## src/rtl/id_stage.sv

```systemverilog
// RV32I decode stage feeding the ID/EX register, with load-use stall and branch flush.
// Optional RV32M decoding is enabled by defining RV32M_DECODE_EN.
module id_stage #(
    parameter int DATA_WIDTH     = 32,
    parameter int REG_ADDR_WIDTH = 5
) (
    input  logic                      clk,
    input  logic                      rst,
    input  logic [DATA_WIDTH-1:0]     d_instruction_i,
    input  logic [DATA_WIDTH-1:0]     d_pc_i,
    input  logic [DATA_WIDTH-1:0]     d_pc4_i,
    input  logic                      brj_i,
    input  logic                      stall_i,
    output logic                      stall_o,
    output logic [REG_ADDR_WIDTH-1:0] rs1_addr_o,
    output logic [REG_ADDR_WIDTH-1:0] rs2_addr_o,
    output logic                      e_valid_o,
    output logic [DATA_WIDTH-1:0]     e_pc_o,
    output logic [DATA_WIDTH-1:0]     e_pc4_o,
    output logic [REG_ADDR_WIDTH-1:0] e_rs1_o,
    output logic [REG_ADDR_WIDTH-1:0] e_rs2_o,
    output logic [REG_ADDR_WIDTH-1:0] e_rd_o,
    output logic [DATA_WIDTH-1:0]     e_imm_o,
    output logic [3:0]                e_alu_op_o,
    output logic [1:0]                e_op_a_sel_o,
    output logic                      e_alu_src_o,
    output logic                      e_mem_rd_o,
    output logic                      e_mem_wr_o,
    output logic [2:0]                e_mem_size_o,
    output logic                      e_reg_wr_o,
    output logic                      e_branch_o,
    output logic [1:0]                e_jump_o,
    output logic                      e_illegal_o
);

    localparam logic [6:0] OPC_LUI   = 7'b0110111;
    localparam logic [6:0] OPC_AUIPC = 7'b0010111;
    localparam logic [6:0] OPC_JAL   = 7'b1101111;
    localparam logic [6:0] OPC_JALR  = 7'b1100111;
    localparam logic [6:0] OPC_BR    = 7'b1100011;
    localparam logic [6:0] OPC_LD    = 7'b0000011;
    localparam logic [6:0] OPC_ST    = 7'b0100011;
    localparam logic [6:0] OPC_OPI   = 7'b0010011;
    localparam logic [6:0] OPC_OP    = 7'b0110011;
    localparam logic [6:0] OPC_FENCE = 7'b0001111;

    localparam logic [3:0] ALU_ADD  = 4'd0;
    localparam logic [3:0] ALU_SUB  = 4'd1;
    localparam logic [3:0] ALU_SLL  = 4'd2;
    localparam logic [3:0] ALU_SLT  = 4'd3;
    localparam logic [3:0] ALU_SLTU = 4'd4;
    localparam logic [3:0] ALU_XOR  = 4'd5;
    localparam logic [3:0] ALU_SRL  = 4'd6;
    localparam logic [3:0] ALU_SRA  = 4'd7;
    localparam logic [3:0] ALU_OR   = 4'd8;
    localparam logic [3:0] ALU_AND  = 4'd9;

    typedef struct packed {
        logic                      valid;
        logic [DATA_WIDTH-1:0]     pc;
        logic [DATA_WIDTH-1:0]     pc4;
        logic [REG_ADDR_WIDTH-1:0] rs1;
        logic [REG_ADDR_WIDTH-1:0] rs2;
        logic [REG_ADDR_WIDTH-1:0] rd;
        logic [DATA_WIDTH-1:0]     imm;
        logic [3:0]                alu_op;
        logic [1:0]                op_a;
        logic                      alu_src;
        logic                      mem_rd;
        logic                      mem_wr;
        logic [2:0]                mem_size;
        logic                      reg_wr;
        logic                      branch;
        logic [1:0]                jump;
        logic                      illegal;
    } idex_t;

    function automatic logic [3:0] base_alu(
        input logic [2:0] f3,
        input logic       alt
    );
        logic [3:0] op;
        op = ALU_ADD;
        case (f3)
            3'd0:    op = alt ? ALU_SUB : ALU_ADD;
            3'd1:    op = ALU_SLL;
            3'd2:    op = ALU_SLT;
            3'd3:    op = ALU_SLTU;
            3'd4:    op = ALU_XOR;
            3'd5:    op = alt ? ALU_SRA : ALU_SRL;
            3'd6:    op = ALU_OR;
            default: op = ALU_AND;
        endcase
        return op;
    endfunction

    logic [DATA_WIDTH-1:0] w_ins;
    logic [6:0]            w_opc;
    logic [2:0]            w_f3;
    logic [6:0]            w_f7;
    logic [DATA_WIDTH-1:0] w_imm_i;
    logic [DATA_WIDTH-1:0] w_imm_s;
    logic [DATA_WIDTH-1:0] w_imm_b;
    logic [DATA_WIDTH-1:0] w_imm_u;
    logic [DATA_WIDTH-1:0] w_imm_j;
    logic                  w_bad;
    logic                  w_use1;
    logic                  w_use2;
    logic                  w_hz;
    idex_t                 w_dec;
    idex_t                 r_ex;
    logic                  r_kill_q;

    assign w_ins = d_instruction_i;
    assign w_opc = w_ins[6:0];
    assign w_f3  = w_ins[14:12];
    assign w_f7  = w_ins[31:25];

    assign w_imm_i = {{(DATA_WIDTH-11){w_ins[31]}}, w_ins[30:20]};
    assign w_imm_s = {{(DATA_WIDTH-11){w_ins[31]}}, w_ins[30:25],
                      w_ins[11:7]};
    assign w_imm_b = {{(DATA_WIDTH-12){w_ins[31]}}, w_ins[7],
                      w_ins[30:25], w_ins[11:8], 1'b0};
    assign w_imm_u = {w_ins[DATA_WIDTH-1:12], 12'b0};
    assign w_imm_j = {{(DATA_WIDTH-20){w_ins[31]}}, w_ins[19:12],
                      w_ins[20], w_ins[30:21], 1'b0};

    assign rs1_addr_o = w_ins[15 +: REG_ADDR_WIDTH];
    assign rs2_addr_o = w_ins[20 +: REG_ADDR_WIDTH];

    always_comb begin
        w_dec       = '0;
        w_bad       = 1'b0;
        w_dec.valid = 1'b1;
        w_dec.pc    = d_pc_i;
        w_dec.pc4   = d_pc4_i;
        w_dec.rs1   = w_ins[15 +: REG_ADDR_WIDTH];
        w_dec.rs2   = w_ins[20 +: REG_ADDR_WIDTH];
        w_dec.rd    = w_ins[7 +: REG_ADDR_WIDTH];
        if (w_ins[1:0] != 2'b11) begin
            w_bad = 1'b1;
        end else begin
            case (w_opc)
                OPC_LUI: begin
                    w_dec.op_a    = 2'd2;
                    w_dec.alu_src = 1'b1;
                    w_dec.imm     = w_imm_u;
                    w_dec.reg_wr  = 1'b1;
                end
                OPC_AUIPC: begin
                    w_dec.op_a    = 2'd1;
                    w_dec.alu_src = 1'b1;
                    w_dec.imm     = w_imm_u;
                    w_dec.reg_wr  = 1'b1;
                end
                OPC_JAL: begin
                    w_dec.op_a    = 2'd1;
                    w_dec.alu_src = 1'b1;
                    w_dec.imm     = w_imm_j;
                    w_dec.reg_wr  = 1'b1;
                    w_dec.jump    = 2'd1;
                end
                OPC_JALR: begin
                    w_dec.alu_src = 1'b1;
                    w_dec.imm     = w_imm_i;
                    w_dec.reg_wr  = 1'b1;
                    w_dec.jump    = 2'd2;
                end
                OPC_BR: begin
                    w_dec.alu_op   = ALU_SUB;
                    w_dec.imm      = w_imm_b;
                    w_dec.branch   = 1'b1;
                    w_dec.mem_size = w_f3;
                end
                OPC_LD: begin
                    w_dec.alu_src  = 1'b1;
                    w_dec.imm      = w_imm_i;
                    w_dec.mem_rd   = 1'b1;
                    w_dec.mem_size = w_f3;
                    w_dec.reg_wr   = 1'b1;
                end
                OPC_ST: begin
                    w_dec.alu_src  = 1'b1;
                    w_dec.imm      = w_imm_s;
                    w_dec.mem_wr   = 1'b1;
                    w_dec.mem_size = w_f3;
                end
                OPC_OPI: begin
                    w_dec.alu_src = 1'b1;
                    w_dec.imm     = w_imm_i;
                    w_dec.reg_wr  = 1'b1;
                    w_dec.alu_op  = base_alu(w_f3,
                                    (w_f3 == 3'd5) & w_ins[30]);
                    // Shift-immediates carry funct7 in the upper imm bits
                    if (w_f3 == 3'd1 && w_f7 != 7'h00)
                        w_bad = 1'b1;
                    if (w_f3 == 3'd5 && w_f7 != 7'h00 && w_f7 != 7'h20)
                        w_bad = 1'b1;
                end
                OPC_OP: begin
                    w_dec.reg_wr = 1'b1;
                    if (w_f7 == 7'h00) begin
                        w_dec.alu_op = base_alu(w_f3, 1'b0);
                    end else if (w_f7 == 7'h20 &&
                                 (w_f3 == 3'd0 || w_f3 == 3'd5)) begin
                        w_dec.alu_op = base_alu(w_f3, 1'b1);
`ifdef RV32M_DECODE_EN
                    end else if (w_f7 == 7'h01) begin
                        if (w_f3[2])
                            w_dec.alu_op = w_f3[1] ? 4'd15 : 4'd14;
                        else
                            w_dec.alu_op = 4'd10 + {2'b00, w_f3[1:0]};
`endif
                    end else begin
                        w_bad = 1'b1;
                    end
                end
                OPC_FENCE: begin
                end
                default: w_bad = 1'b1;
            endcase
        end
        if (w_bad) begin
            w_dec.imm      = '0;
            w_dec.alu_op   = ALU_ADD;
            w_dec.op_a     = 2'd0;
            w_dec.alu_src  = 1'b0;
            w_dec.mem_rd   = 1'b0;
            w_dec.mem_wr   = 1'b0;
            w_dec.mem_size = 3'd0;
            w_dec.reg_wr   = 1'b0;
            w_dec.branch   = 1'b0;
            w_dec.jump     = 2'd0;
            w_dec.illegal  = 1'b1;
        end
        if (w_dec.rd == '0)
            w_dec.reg_wr = 1'b0;
    end

    assign w_use1 = !(w_opc == OPC_LUI || w_opc == OPC_AUIPC ||
                      w_opc == OPC_JAL);
    assign w_use2 = (w_opc == OPC_OP || w_opc == OPC_ST ||
                     w_opc == OPC_BR);

    assign w_hz = r_ex.valid & r_ex.mem_rd & (r_ex.rd != '0) &
                  ((w_use1 & (r_ex.rd == w_dec.rs1)) |
                   (w_use2 & (r_ex.rd == w_dec.rs2)));

    assign stall_o = w_hz & ~brj_i & ~stall_i;

    // kill_q drops the second wrong-path slot behind a taken branch
    always_ff @(posedge clk) begin
        if (rst) begin
            r_ex     <= '0;
            r_kill_q <= 1'b0;
        end else if (brj_i) begin
            r_ex     <= '0;
            r_kill_q <= 1'b1;
        end else if (!stall_i) begin
            r_kill_q <= 1'b0;
            if (w_hz) begin
                r_ex <= '0;
            end else begin
                r_ex       <= w_dec;
                r_ex.valid <= ~r_kill_q;
            end
        end
    end

    assign e_valid_o    = r_ex.valid;
    assign e_pc_o       = r_ex.pc;
    assign e_pc4_o      = r_ex.pc4;
    assign e_rs1_o      = r_ex.rs1;
    assign e_rs2_o      = r_ex.rs2;
    assign e_rd_o       = r_ex.rd;
    assign e_imm_o      = r_ex.imm;
    assign e_alu_op_o   = r_ex.alu_op;
    assign e_op_a_sel_o = r_ex.op_a;
    assign e_alu_src_o  = r_ex.alu_src;
    assign e_mem_rd_o   = r_ex.mem_rd;
    assign e_mem_wr_o   = r_ex.mem_wr;
    assign e_mem_size_o = r_ex.mem_size;
    assign e_reg_wr_o   = r_ex.reg_wr;
    assign e_branch_o   = r_ex.branch;
    assign e_jump_o     = r_ex.jump;
    assign e_illegal_o  = r_ex.illegal;

endmodule

```

## config.mk

```make
export PLATFORM = ihp-sg13g2
export DESIGN_NAME = id_stage
export DESIGN_NICKNAME = d
export VERILOG_FILES = /design/src/rtl/id_stage.sv
export SDC_FILE = /design/constraint.sdc
export NUM_CORES = 1
export LEC_CHECK = 0
export ABC_AREA = 0
export BUFFER_PORTS_ARGS = -buffer_cell sg13g2_buf_2
export CAP_MARGIN = 40
export CORE_ASPECT_RATIO = 1.4
export CORE_MARGIN = 25
export CORE_UTILIZATION = 55
export CTS_CLUSTER_DIAMETER = 40
export DETAILED_ROUTE_END_ITERATION = 12
export MAX_ROUTING_LAYER = Metal4
export PLACE_DENSITY = 0.91
export SYNTH_ARGS = -nofsm -noshare
export SYNTH_HDL_FRONTEND = slang
export SYNTH_SLANG_ARGS = --single-unit
export TNS_END_PERCENT = 30
```

## constraint.sdc

```tcl
create_clock -name clk -period 3.6 [get_ports clk]
set_clock_uncertainty 0.15 [all_clocks]
set_input_delay 1.08 -clock clk [delete_from_list [all_inputs] [get_ports clk]]
set_output_delay 1.08 -clock clk [all_outputs]
set_load 0.005 [all_outputs]
```

=== Word-level counts from Yosys, hierarchy flattened ===
Index checks and enable logic that the tools add are counted.

* Equal/unequal tests: 22
* Muxes and demuxes: 29
* Bitwise logic cells: 12
* Reductions and logical operators: 23

{| class="wikitable"
|+ Operators with widths
! operator !! count
|-
| $pmux W32 S5 || 1
|-
| $mux W129 || 1
|-
| $pmux W4 S7 || 3
|-
| $mux W49 || 1
|-
| $mux W48 || 1
|-
| $eq A7 B6 Y1 const B || 4
|-
| $eq A7 B7 Y1 const B || 3
|-
| $mux W1 || 15
|-
| $eq A7 B5 Y1 const B || 2
|-
| $reduce_or A7 Y1 || 2
|-
| $pmux W4 S3 || 1
|-
| $eq A5 B5 Y1 || 2
|-
| $eq A3 B3 Y1 const B || 3
|-
| $and A1 B1 Y1 || 8
|-
| $mux W4 || 2
|-
| $pmux W2 S2 || 2
|-
| $reduce_or A8 Y1 || 1
|-
| $eq A7 B2 Y1 const B || 1
|-
| $eq A7 B4 Y1 const B || 1
|-
| $logic_not A7 Y1 || 1
|-
| $ne A7 B6 Y1 const B || 1
|-
| $reduce_bool A7 Y1 || 1
|-
| $eq A3 B2 Y1 const B || 2
|-
| $reduce_or A2 Y1 || 3
|-
| other kinds (13) || 24
|}

* Bits in registers: 130
* Input port bits: 100
* Output and inout port bits: 140
* Word-level logic and storage cells: 104

=== Depth between registers and ports, before layout ===
Gate-level depths: netlist of run 1.

* Depth after elaboration: 10
* Depth in mapped cells: 9
* Mapped depth without buffers: 6

=== Least setup slack after synthesis of run 1 ===
Ideal clock, no wire load.

* Path type: input to output
* Start: input port d_instruction_i[3]
* End: output port stall_o
* Arrival time: 1,788 ps
* Data required time: 2,370 ps
* Slack: 582 ps
* Cell stages on the path: 6
* Buffers on the path: 1
* Cells stage by stage: buf_4 nor2_2 nand4_1 nor4_2 a21oi_1 nor3_1

* Word-level cells in the longest chain between the ends: 9
* Elaborated cells on any way between the ends: 17
* Classes of those cells: 6 x eq/ne; 6 x bitwise; 5 x reduce/logical

{| class="wikitable"
|+ RTL lines
! what !! line !! source
|-
| start, declared || 9 || <nowiki>input logic [DATA_WIDTH-1:0] d_instruction_i,</nowiki>
|-
| $eq A7 B6 Y1 / $eq A7 B5 Y1 (equally long branches) || 240 || <nowiki>assign w_use1 = !(w_opc == OPC_LUI || w_opc == OPC_AUIPC ||</nowiki>
|-
| $logic_or A1 B1 Y1 (2 in series) || 240 ||
|-
| $logic_not A1 Y1 || 240 ||
|-
| $and A1 B1 Y1 || 246 || <nowiki>((w_use1 & (r_ex.rd == w_dec.rs1)) |</nowiki>
|-
| $or A1 B1 Y1 * || 246 ||
|-
| $and A1 B1 Y1 * || 245 || <nowiki>assign w_hz = r_ex.valid & r_ex.mem_rd & (r_ex.rd != '0) &</nowiki>
|-
| $and A1 B1 Y1 * (2 in series) || 249 || <nowiki>assign stall_o = w_hz & ~brj_i & ~stall_i;</nowiki>
|-
| end, declared || 14 || <nowiki>output logic stall_o,</nowiki>
|}

Mark *: on every way between the ends. The rest lies on a longest branch, timed or not.

=== Worst setup path in the final report of run 1 ===
Same ends and word-level chain as after synthesis.

==> results of run 1 <==
==> stage by stage <==
step                cells   util  total power (µW)  hold slack [ns]
global route         1029  0.784              4140            0.145
global placement      978  0.708              2190            0.120
floorplan             741      -              2100            0.118
detailed placement    978  0.708              2190            0.125
CTS                  1029  0.784              4040            0.132
finish               1029  0.784              4030            0.131
==> worst min path at each step <==
stage / startpoint / end / slack (ns) / depth (start not counted)
after CTS: e_imm_o[28] / e_imm_o[28] / 0.13 / 2
final: e_imm_o[28] / e_imm_o[28] / 0.13 / 2
after floorplan: e_alu_op_o[3] / e_alu_op_o[3] / 0.12 / 2
after global routing: e_imm_o[8] / e_imm_o[8] / 0.15 / 2
after global placement: e_imm_o[6] / e_imm_o[6] / 0.12 / 2
after detailed placement: e_imm_o[28] / e_imm_o[28] / 0.13 / 2
==> area by class of cell <==
class,instances,area (µm²),area share
Clock buffer,49,1500,0.0965
Timing Repair Buffer,289,2530,0.163
Multi-Input combinational cell,407,4100,0.263
Sequential cell,130,6370,0.409
Tie cell,130,943,0.0605
Inverter,22,122,0.00780
Clock inverter,2,10.9,0.000699
==> Yosys cell counts (all sizes together) <==
master,count
a21o,82
a21oi,31
a221oi,5
a22oi,9
and2,86
and3,1
and4,1
buf,52
dfrbpq,130
inv,22
mux2,1
nand2,61
nand2b,1
nand3,9
nand3b,1
nand4,13
nor2,20
nor2b,6
nor3,5
nor4,6
o21ai,52
or2,1
or4,4
tiehi,1
xnor2,11
xor2,1
==> critical path: stages <==
cell and delay [ns]:
buf_2 0.11, nor2_2 0.16, nand4_1 0.22, nor4_2 0.22, a21oi_1 0.10, nor3_1 0.11
buf_2 0.11
==> per-layer routing <==
| metal | part of all wire | wire [µm] | track usage | vias up |
|---|---|---|---|---|
| Metal1 | - | - | - | 2880 |
| Metal2 | 0.53 | 16200 | 0.285 | 2626 |
| Metal3 | 0.42 | 12800 | 0.162 | 226 |
| Metal4 | 0.051 | 1570 | 0.00479 | 0 |
| Metal5 | 0 | 0 | - | - |
==> report_power, final <==
part / internal, µW / switching [µW] / total, µW
clock: 1320 / 533 / 1850
combinational: 75.9 / 102 / 178
sequential: 1990 / 12.4 / 2010
total: 3390 / 648 / 4030
==> registers in the layout (all words and copies together), names as in the netlist, 2 cells and up <==
| signal | cells |
|---|---|
| e_rs1_o | 5 |
| e_rs2_o | 5 |
| e_alu_op_o | 4 |
| e_op_a_sel_o | 2 |
| e_jump_o | 2 |
| e_imm_o | 32 |
| e_pc_o | 32 |
| e_mem_size_o | 3 |
| e_rd_o | 5 |
| e_pc4_o | 32 |
==> kinds of logic (layout without fill, tap and decap cells) <==
kind of cell    count (synthesis)  count (layout)  synth area share
compound gates                179             179             0.177
xor+xnor                       12              12            0.0157
buf+inv                        74             362            0.0585
flops                         130             130             0.572
mux                             1               1           0.00163
other cells                     1             130          0.000652
simple gates                  215             215             0.174
==> impl_metrics.env, run 1 <==
export IMPL_status="finished with violations"
export IMPL_violations="max-fanout violations"
export IMPL_grt_start_max_net_pins=17
export IMPL_gp_congestion=0.761
export IMPL_r2r_slack_ns=1.41
export IMPL_first_pass_iters=4
export IMPL_postCtsHoldBufs=0
export IMPL_clock_latency_ns=0.36
export IMPL_nets=1129
export IMPL_worstSetupEndpointType="primary output"
export IMPL_fp_dieH_um=218
export IMPL_diodes=0
export IMPL_htree_levels=5
export IMPL_cp_max_fo=8
export IMPL_setup_viol=0
export IMPL_fp_dieW_um=170
export IMPL_drtIter0Drc=418
export IMPL_detailed_place_hpwl_mm=24.6
export IMPL_reg2reg_to="e_pc_o[22]"
export IMPL_critPathLaunchType="input port"
export IMPL_finalSetupTns_ns=0
export IMPL_syn_area_um2=11100
export IMPL_grt_pass1_vias=5767
export IMPL_slew_viol_final=0
export IMPL_initial_utilization=0.560
export IMPL_synth_area_leader_cell="dfrbpq_1"
export IMPL_nWellTaps=0
export IMPL_synth_top_cell_area_share=0.572
export IMPL_layout_common_cells="240 x buf_2, 130 x dfrbpq_1, 130 x tiehi"
export IMPL_place_ws_ns=0.275
export IMPL_worstSetupEndpoint="stall_o"
export IMPL_yosysSeqAreaShare=0.572
export IMPL_clk_pin_slew_ns=0.02
export IMPL_antenna_found_initial=0
export IMPL_max_clock_path_buffers=3
export IMPL_area_growth_pct=40.0
export IMPL_slew_headroom=0.781
export IMPL_io_buffers=239
export IMPL_ant_nets=0
export IMPL_fin_area_um2=15600
export IMPL_cts_root_buf="buf_8"
export IMPL_yosys_top_cells_area="dfrbpq_1 57%, a21o_1 9.4%, and2_1 7.0%, o21ai_1 4.2%, nand2_1 4.0%"
export IMPL_num_rows=44
export IMPL_maxCapViolCount=0
export IMPL_synthCells=612
export IMPL_drive_above_1_share=0.292
export IMPL_die_area_um2=37200
export IMPL_crit_start="d_instruction_i[3]"
export IMPL_clock_sinks=130
export IMPL_fin_crit_sh=0.927
export IMPL_gr_total_overflow=0
export IMPL_hold_viol_final=0
export IMPL_path_class="input port to primary output"
export IMPL_p_leak_uw=0.390
export IMPL_rsz0062_at_grt="false"
export IMPL_cts_setup_buffers=0
export IMPL_cellPowerDensity_nw_per_um2=259
export IMPL_cts_tree="done"
export IMPL_fin_ws_ns=0.263
export IMPL_r2r_start="e_rd_o[1]"
export IMPL_grtUsageTotal=0.152
export IMPL_grt_first_pass_wirelength_mm=44.2
export IMPL_wl_per_cell_um=29.7
export IMPL_vias=5732
export IMPL_hold_path_class="flip-flop to flip-flop"
export IMPL_crit_arrival_ns=2.11
export IMPL_synth_seq_cells=130
export IMPL_placed_area_um2=14100
export IMPL_fill_cells=811
export IMPL_rr_worst_depth=10
export IMPL_drt_total_wl_mm=30.6
export IMPL_synthDistinctLibCells=35
export IMPL_max_freq_mhz=300
export IMPL_drv_fanout=1
export IMPL_crit_required_ns=2.37
export IMPL_drcViolationCount=0
export IMPL_tightest_slew_ns=0.549
export IMPL_cts_resized=0
export IMPL_numCtsBuffers=49
export IMPL_min_period_ns=3.34
export IMPL_coreArea_um2=19900
export IMPL_yosysWarnings=1
export IMPL_syn_area_per_cell_um2=18.2
export IMPL_via_per_inst=5.57
export IMPL_vdd_drop_max_uv=3010
export IMPL_boundaryPins=240
export IMPL_final_common_cell="buf_2"
Power figures use the tool's default switching activity.
==> run 2, diff against run 1 <==
--- a/config.mk
+++ b/config.mk
@@ -9,7 +9,7 @@
 export BUFFER_PORTS_ARGS = -buffer_cell sg13g2_buf_2
 export CAP_MARGIN = 40
 export CORE_ASPECT_RATIO = 1.4
-export CORE_MARGIN = 25
+export CORE_MARGIN = 20
 export CORE_UTILIZATION = 55
 export CTS_CLUSTER_DIAMETER = 40
 export DETAILED_ROUTE_END_ITERATION = 12
==> run 2 against run 1 <==
Against the previous run: the run still ends with max-fanout violations unresolved; first-iteration DRC count increased by 12%; cell count decreased by 0.39%; worst hold slack worse by 0.00072 ns; sequential power about the same; largest power group unchanged.
==> impl_metrics.env, run 2 (synthesis gave the netlist of run 1 again) <==
export IMPL_detailed_place_hpwl_mm=23.4
export IMPL_cellPowerDensity_nw_per_um2=259
export IMPL_crit_slowest_cell="nor4_1"
export IMPL_gr_total_overflow=0
export IMPL_vias=5676
export IMPL_boundaryPins=240
export IMPL_clock_latency_ns=0.36
export IMPL_ant_nets=0
export IMPL_io_buffers=239
export IMPL_wl_metal2_mm=16.6
export IMPL_tightest_slew_ns=0.575
export IMPL_cpPeakStageDelay_ns=0.28
export IMPL_max_freq_mhz=298
export IMPL_dr_wl_metal4_mm=1.47
export IMPL_wl_metal3_mm=11.5
export IMPL_gp_congestion=0.744
export IMPL_initial_utilization=0.571
export IMPL_use_metal2=0.337
export IMPL_num_rows=43
export IMPL_rsz0062_at_grt="false"
export IMPL_die_area_um2=33400
export IMPL_seqCellArea_um2=6370
export IMPL_metal3_usage=0.157
export IMPL_antenna_found_initial=0
export IMPL_cts_root_buf="buf_8"
export IMPL_setup_viol=0
export IMPL_multiInputGateArea_um2=4100
export IMPL_fin_util=0.797
export IMPL_grt_first_pass_wirelength_mm=43.3
export IMPL_via_per_inst=5.54
export IMPL_critPathBufInv=2
export IMPL_combPwrFrac=0.044
export IMPL_path_cells="buf_2 -> xnor2_1 -> nand3_1 -> nor4_1 -> a21oi_1 -> nor3_1 -> buf_2"
export IMPL_nWellTaps=0
export IMPL_layout_common_cells="241 x buf_2, 130 x dfrbpq_1, 130 x tiehi"
export IMPL_finalSetupTns_ns=0
export IMPL_violations="max-fanout violations"
export IMPL_p_clk_frac=0.458
export IMPL_nets=1125
export IMPL_p_leak_uw=0.366
export IMPL_p_sw_uw=644
export IMPL_grt_busiest_layer="Metal2"
export IMPL_clk_pin_slew_ns=0.02
export IMPL_fp_dieW_um=160
export IMPL_numCtsBuffers=49
export IMPL_hold_path_class="flip-flop to flip-flop"
export IMPL_switching_share=0.160
export IMPL_wl_per_cell_um=28.8
export IMPL_area_growth_pct=39.8
export IMPL_cts_tree="done"
export IMPL_vdd_drop_max_uv=5370
export IMPL_status="finished with violations"
export IMPL_drtIter0Drc=467
export IMPL_htree_levels=5
export IMPL_fin_crit_sh=0.933
export IMPL_drv_fanout=1
export IMPL_worstSetupEndpointType="primary output"
export IMPL_path_class="input port to primary output"
export IMPL_coreArea_um2=19500
export IMPL_crit_required_ns=2.37
export IMPL_cp_max_fo=4
export IMPL_slew_headroom=0.771
export IMPL_grtUsagemetal4=0.00236
export IMPL_diodes=0
export IMPL_grt_pass1_vias=5722
export IMPL_fp_dieH_um=208
export IMPL_drive_above_1_share=0.294
export IMPL_slew_viol_final=0
export IMPL_final_common_cell="buf_2"
export IMPL_critPathTopFamily="simple AND/OR/NAND/NOR gates"
export IMPL_drcViolationCount=0
export IMPL_fill_cells=786
export IMPL_critPathLaunchType="input port"
export IMPL_drt_total_wl_mm=29.5
export IMPL_grt_start_max_net_pins=17
export IMPL_crit_arrival_ns=2.13
export IMPL_hold_viol_final=0
export IMPL_min_period_ns=3.36
export IMPL_worst_path_most_repeated_cell="buf_2"
export IMPL_first_pass_iters=5
export IMPL_intPower_uw=3390
export IMPL_postCtsHoldBufs=0
export IMPL_cts_resized=0
export IMPL_cts_setup_buffers=0
export IMPL_grtUsageTotal=0.165
export IMPL_clock_sinks=130
export IMPL_maxCapViolCount=0
export IMPL_power_share_sequential=0.498
export IMPL_max_clock_path_buffers=3
## run 2: changes by cell type in the layout (fill, tap and decap cells not counted), sizes merged
| cell | before | now |
|---|---|---|
| buf | 338 | 334 |
## run 2: worst min-delay path, cell delays in order (launching register included)
cell	delay (ns)
dfrbpq_1	0.17
nand2_1	0.04
o21ai_1	0.04
## run 2: cell type report
| type | count | share of cell area |
|---|---|---|
| Inverter | 22 | 0.00782 |
| Clock inverter | 2 | 0.000700 |
| Clock buffer | 49 | 0.0967 |
| Tie cell | 130 | 0.0607 |
| Sequential cell | 130 | 0.409 |
| Multi-Input combinational cell | 407 | 0.264 |
| Timing Repair Buffer | 285 | 0.161 |
## run 2: path summary, 6_finish.rpt
kind / from / end / slack [ns] / depth (start not counted)
worst max-delay path: d_instruction_i[19] / stall_o / 0.24 / 7
worst max register to register: e_rd_o[1] / e_pc_o[20] / 1.29 / 8
worst min register to register: e_imm_o[26] / e_imm_o[26] / 0.13 / 2
worst min-delay path: e_imm_o[26] / e_imm_o[26] / 0.13 / 2
## run 2: layer usage
layer   up-vias  share of wire
Metal1     2875              -
Metal2     2575           0.56
Metal3      226           0.39
Metal4        0          0.050
Metal5        -              0
## run 2: power groups by stage
stage | registers, µW | logic, µW | clock network (µW)
CTS | 2010 | 172 | 1860
floorplan | 2020 | 85.2 | 0
global placement | 2020 | 167 | 0
finish | 2010 | 178 | 1850
global route | 2010 | 194 | 1920
detailed placement | 2020 | 170 | 0
## run 2: metrics by stage
stage	cells	worst slack (ns)	hold WS [ns]	total power [µW]	instance area, µm²
final	1025	0.241	0.130	4030	15600
after global routing	1025	0.122	0.141	4120	15600
after CTS	1025	0.269	0.135	4030	15600
after detailed placement	974	0.281	0.127	2190	14000
after global placement	974	0.336	0.120	2190	14000
after floorplan	741	0.582	0.118	2100	12100
==> run 3, diff against run 2 <==
--- a/config.mk
+++ b/config.mk
@@ -8,9 +8,11 @@
 export ABC_AREA = 0
 export BUFFER_PORTS_ARGS = -buffer_cell sg13g2_buf_2
 export CAP_MARGIN = 40
+export CELL_PAD_IN_SITES_DETAIL_PLACEMENT = 0
+export CELL_PAD_IN_SITES_GLOBAL_PLACEMENT = 1
 export CORE_ASPECT_RATIO = 1.4
 export CORE_MARGIN = 20
-export CORE_UTILIZATION = 55
+export CORE_UTILIZATION = 43
 export CTS_CLUSTER_DIAMETER = 40
 export DETAILED_ROUTE_END_ITERATION = 12
 export MAX_ROUTING_LAYER = Metal4
==> run 3 against run 2 <==
Against the previous run: the run still ends with max-fanout violations unresolved; core utilization is 18 points lower; cell area about the same; critical path depth unchanged; maximum frequency up 1.2%; worst hold slack lost 0.0024 ns; via count is 2.8% lower; sequential share of layout area is essentially flat; critical path type unchanged; highest routed layer unchanged.
==> impl_metrics.env, run 3 (synthesis gave the netlist of run 1 again) <==
export IMPL_gr_total_overflow=0
export IMPL_slew_viol_final=0
export IMPL_drt_total_wl_mm=28.8
export IMPL_numCtsBuffers=49
export IMPL_coreArea_um2=25100
export IMPL_gp_congestion=0.742
export IMPL_hold_path_class="flip-flop to flip-flop"
export IMPL_ant_nets=0
export IMPL_path_class="input port to primary output"
export IMPL_p_sw_uw=649
export IMPL_cp_max_fo=8
export IMPL_htree_levels=5
export IMPL_max_clock_path_buffers=3
export IMPL_clk_pin_slew_ns=0.02
export IMPL_intPower_uw=3390
export IMPL_rsz0062_at_grt="false"
export IMPL_antenna_found_initial=0
export IMPL_min_period_ns=3.32
export IMPL_cpPeakStageDelay_ns=0.22
export IMPL_slew_headroom=0.798
export IMPL_diodes=0
export IMPL_nets=1127
export IMPL_detailed_place_hpwl_mm=23.4
export IMPL_drcViolationCount=0
export IMPL_violations="max-fanout violations"
export IMPL_status="finished with violations"
export IMPL_dr_wl_metal4_um=956
export IMPL_cts_tree="done"
export IMPL_setup_viol=0
export IMPL_cts_root_buf="buf_8"
export IMPL_total_power_uw=4040
export IMPL_clock_sinks=130
export IMPL_crit_slowest_cell="nand4_1"
export IMPL_tightest_slew_ns=0.507
export IMPL_switching_share=0.161
export IMPL_max_freq_mhz=301
export IMPL_boundaryPins=240
export IMPL_dpl_cell_count=976
export IMPL_cellPowerDensity_nw_per_um2=259
export IMPL_layout_common_cells="240 x buf_2, 130 x dfrbpq_1, 130 x tiehi"
export IMPL_vdd_drop_max_uv=2900
export IMPL_critPathTopFamily="simple AND/OR/NAND/NOR gates"
export IMPL_wl_metal3_mm=12.5
export IMPL_worst_path_most_repeated_cell="buf_2"
export IMPL_fin_cells=1027
export IMPL_drv_fanout=1
export IMPL_maxUsedRoutingLayer="Metal4"
export IMPL_grt_pass1_vias=5873
export IMPL_crit_required_ns=2.37
export IMPL_clock_latency_ns=0.37
export IMPL_vias=5516
export IMPL_fin_crit_sh=0.922
export IMPL_first_pass_iters=5
export IMPL_drtIter0Drc=286
export IMPL_grt_start_max_net_pins=17
export IMPL_critPathBufInv=2
export IMPL_combPwrFrac=0.043
export IMPL_area_growth_pct=39.9
export IMPL_cts_resized=0
export IMPL_worstSetupEndpointType="primary output"
export IMPL_die_area_um2=40500
export IMPL_via_per_inst=5.37
export IMPL_maxCapViolCount=0
export IMPL_power_share_sequential=0.497
export IMPL_p_leak_uw=0.688
export IMPL_io_buffers=239
export IMPL_final_common_cell="buf_2"
export IMPL_finalSetupTns_ns=0
export IMPL_cts_setup_buffers=0
export IMPL_p_clk_frac=0.460
export IMPL_nWellTaps=0
export IMPL_wl_metal2_mm=15.4
export IMPL_grt_first_pass_wirelength_mm=42.3
export IMPL_hold_viol_final=0
export IMPL_fp_dieW_um=176
export IMPL_initial_utilization=0.444
export IMPL_postCtsHoldBufs=0
export IMPL_fp_dieH_um=230
export IMPL_num_rows=49
export IMPL_critPathLaunchType="input port"
export IMPL_wl_per_cell_um=28.1
export IMPL_grtUsageTotal=0.133
export IMPL_drive_above_1_share=0.292
export IMPL_crit_arrival_ns=2.09
export IMPL_path_cells="buf_2 -> nor2_2 -> nand4_1 -> nor4_2 -> a21oi_1 -> nor3_1 -> buf_2"
## run 3: cell types whose count changed in the layout (fill, tap and decap cells not counted), sizes merged
cell / delta
buf: +2
## run 3: power by group through the flow
stage	logic, µW	clock network [µW]	registers [µW]
4_1_cts	172	1880	2010
5_1_grt	193	1950	2010
3_5_place_dp	172	0	2020
3_3_place_gp	170	0	2020
6_report	174	1860	2010
2_1_floorplan	85.2	0	2020
## run 3: worst paths after layout
check	startpoint	endpoint	slack, ns	cells past startpoint
setup / recovery	d_instruction_i[3]	stall_o	0.28	7
hold / removal	e_alu_op_o[2]	e_alu_op_o[2]	0.13	2
setup reg to reg	e_rd_o[1]	e_pc4_o[14]	1.47	9
hold reg to reg	e_alu_op_o[2]	e_alu_op_o[2]	0.13	2
## run 3: cell type report
cell class                 count  area [µm²]
fill                        1350        9500
sequential                   130        6370
multi-input combinational    407        4100
timing repair buffer         287        2520
clock buffer                  49        1500
tie                          130         943
inverter                      22         122
clock inverter                 2        10.9
## run 3: metal layers
metal	track usage	vias to the layer above
Metal4	0.00182	0
Metal1	-	2889
Metal2	0.253	2491
Metal3	0.141	136
Metal5	-	-
## run 3: through the flow
stage          area [µm²]  utilization  hold slack (ns)  worst slack (ns)
4_1_cts             15600        0.621            0.133             0.272
2_1_floorplan       12100            -            0.118             0.582
5_1_grt             15600        0.621            0.144             0.139
3_5_place_dp        14100        0.561            0.125             0.273
6_report            15600        0.621            0.128             0.280
3_3_place_gp        14100        0.561            0.120             0.325
## run 3: tightest hold or removal path: stages (launching register included)
cell	delay, ns
dfrbpq_1	0.17
nand2_1	0.04
o21ai_1	0.04
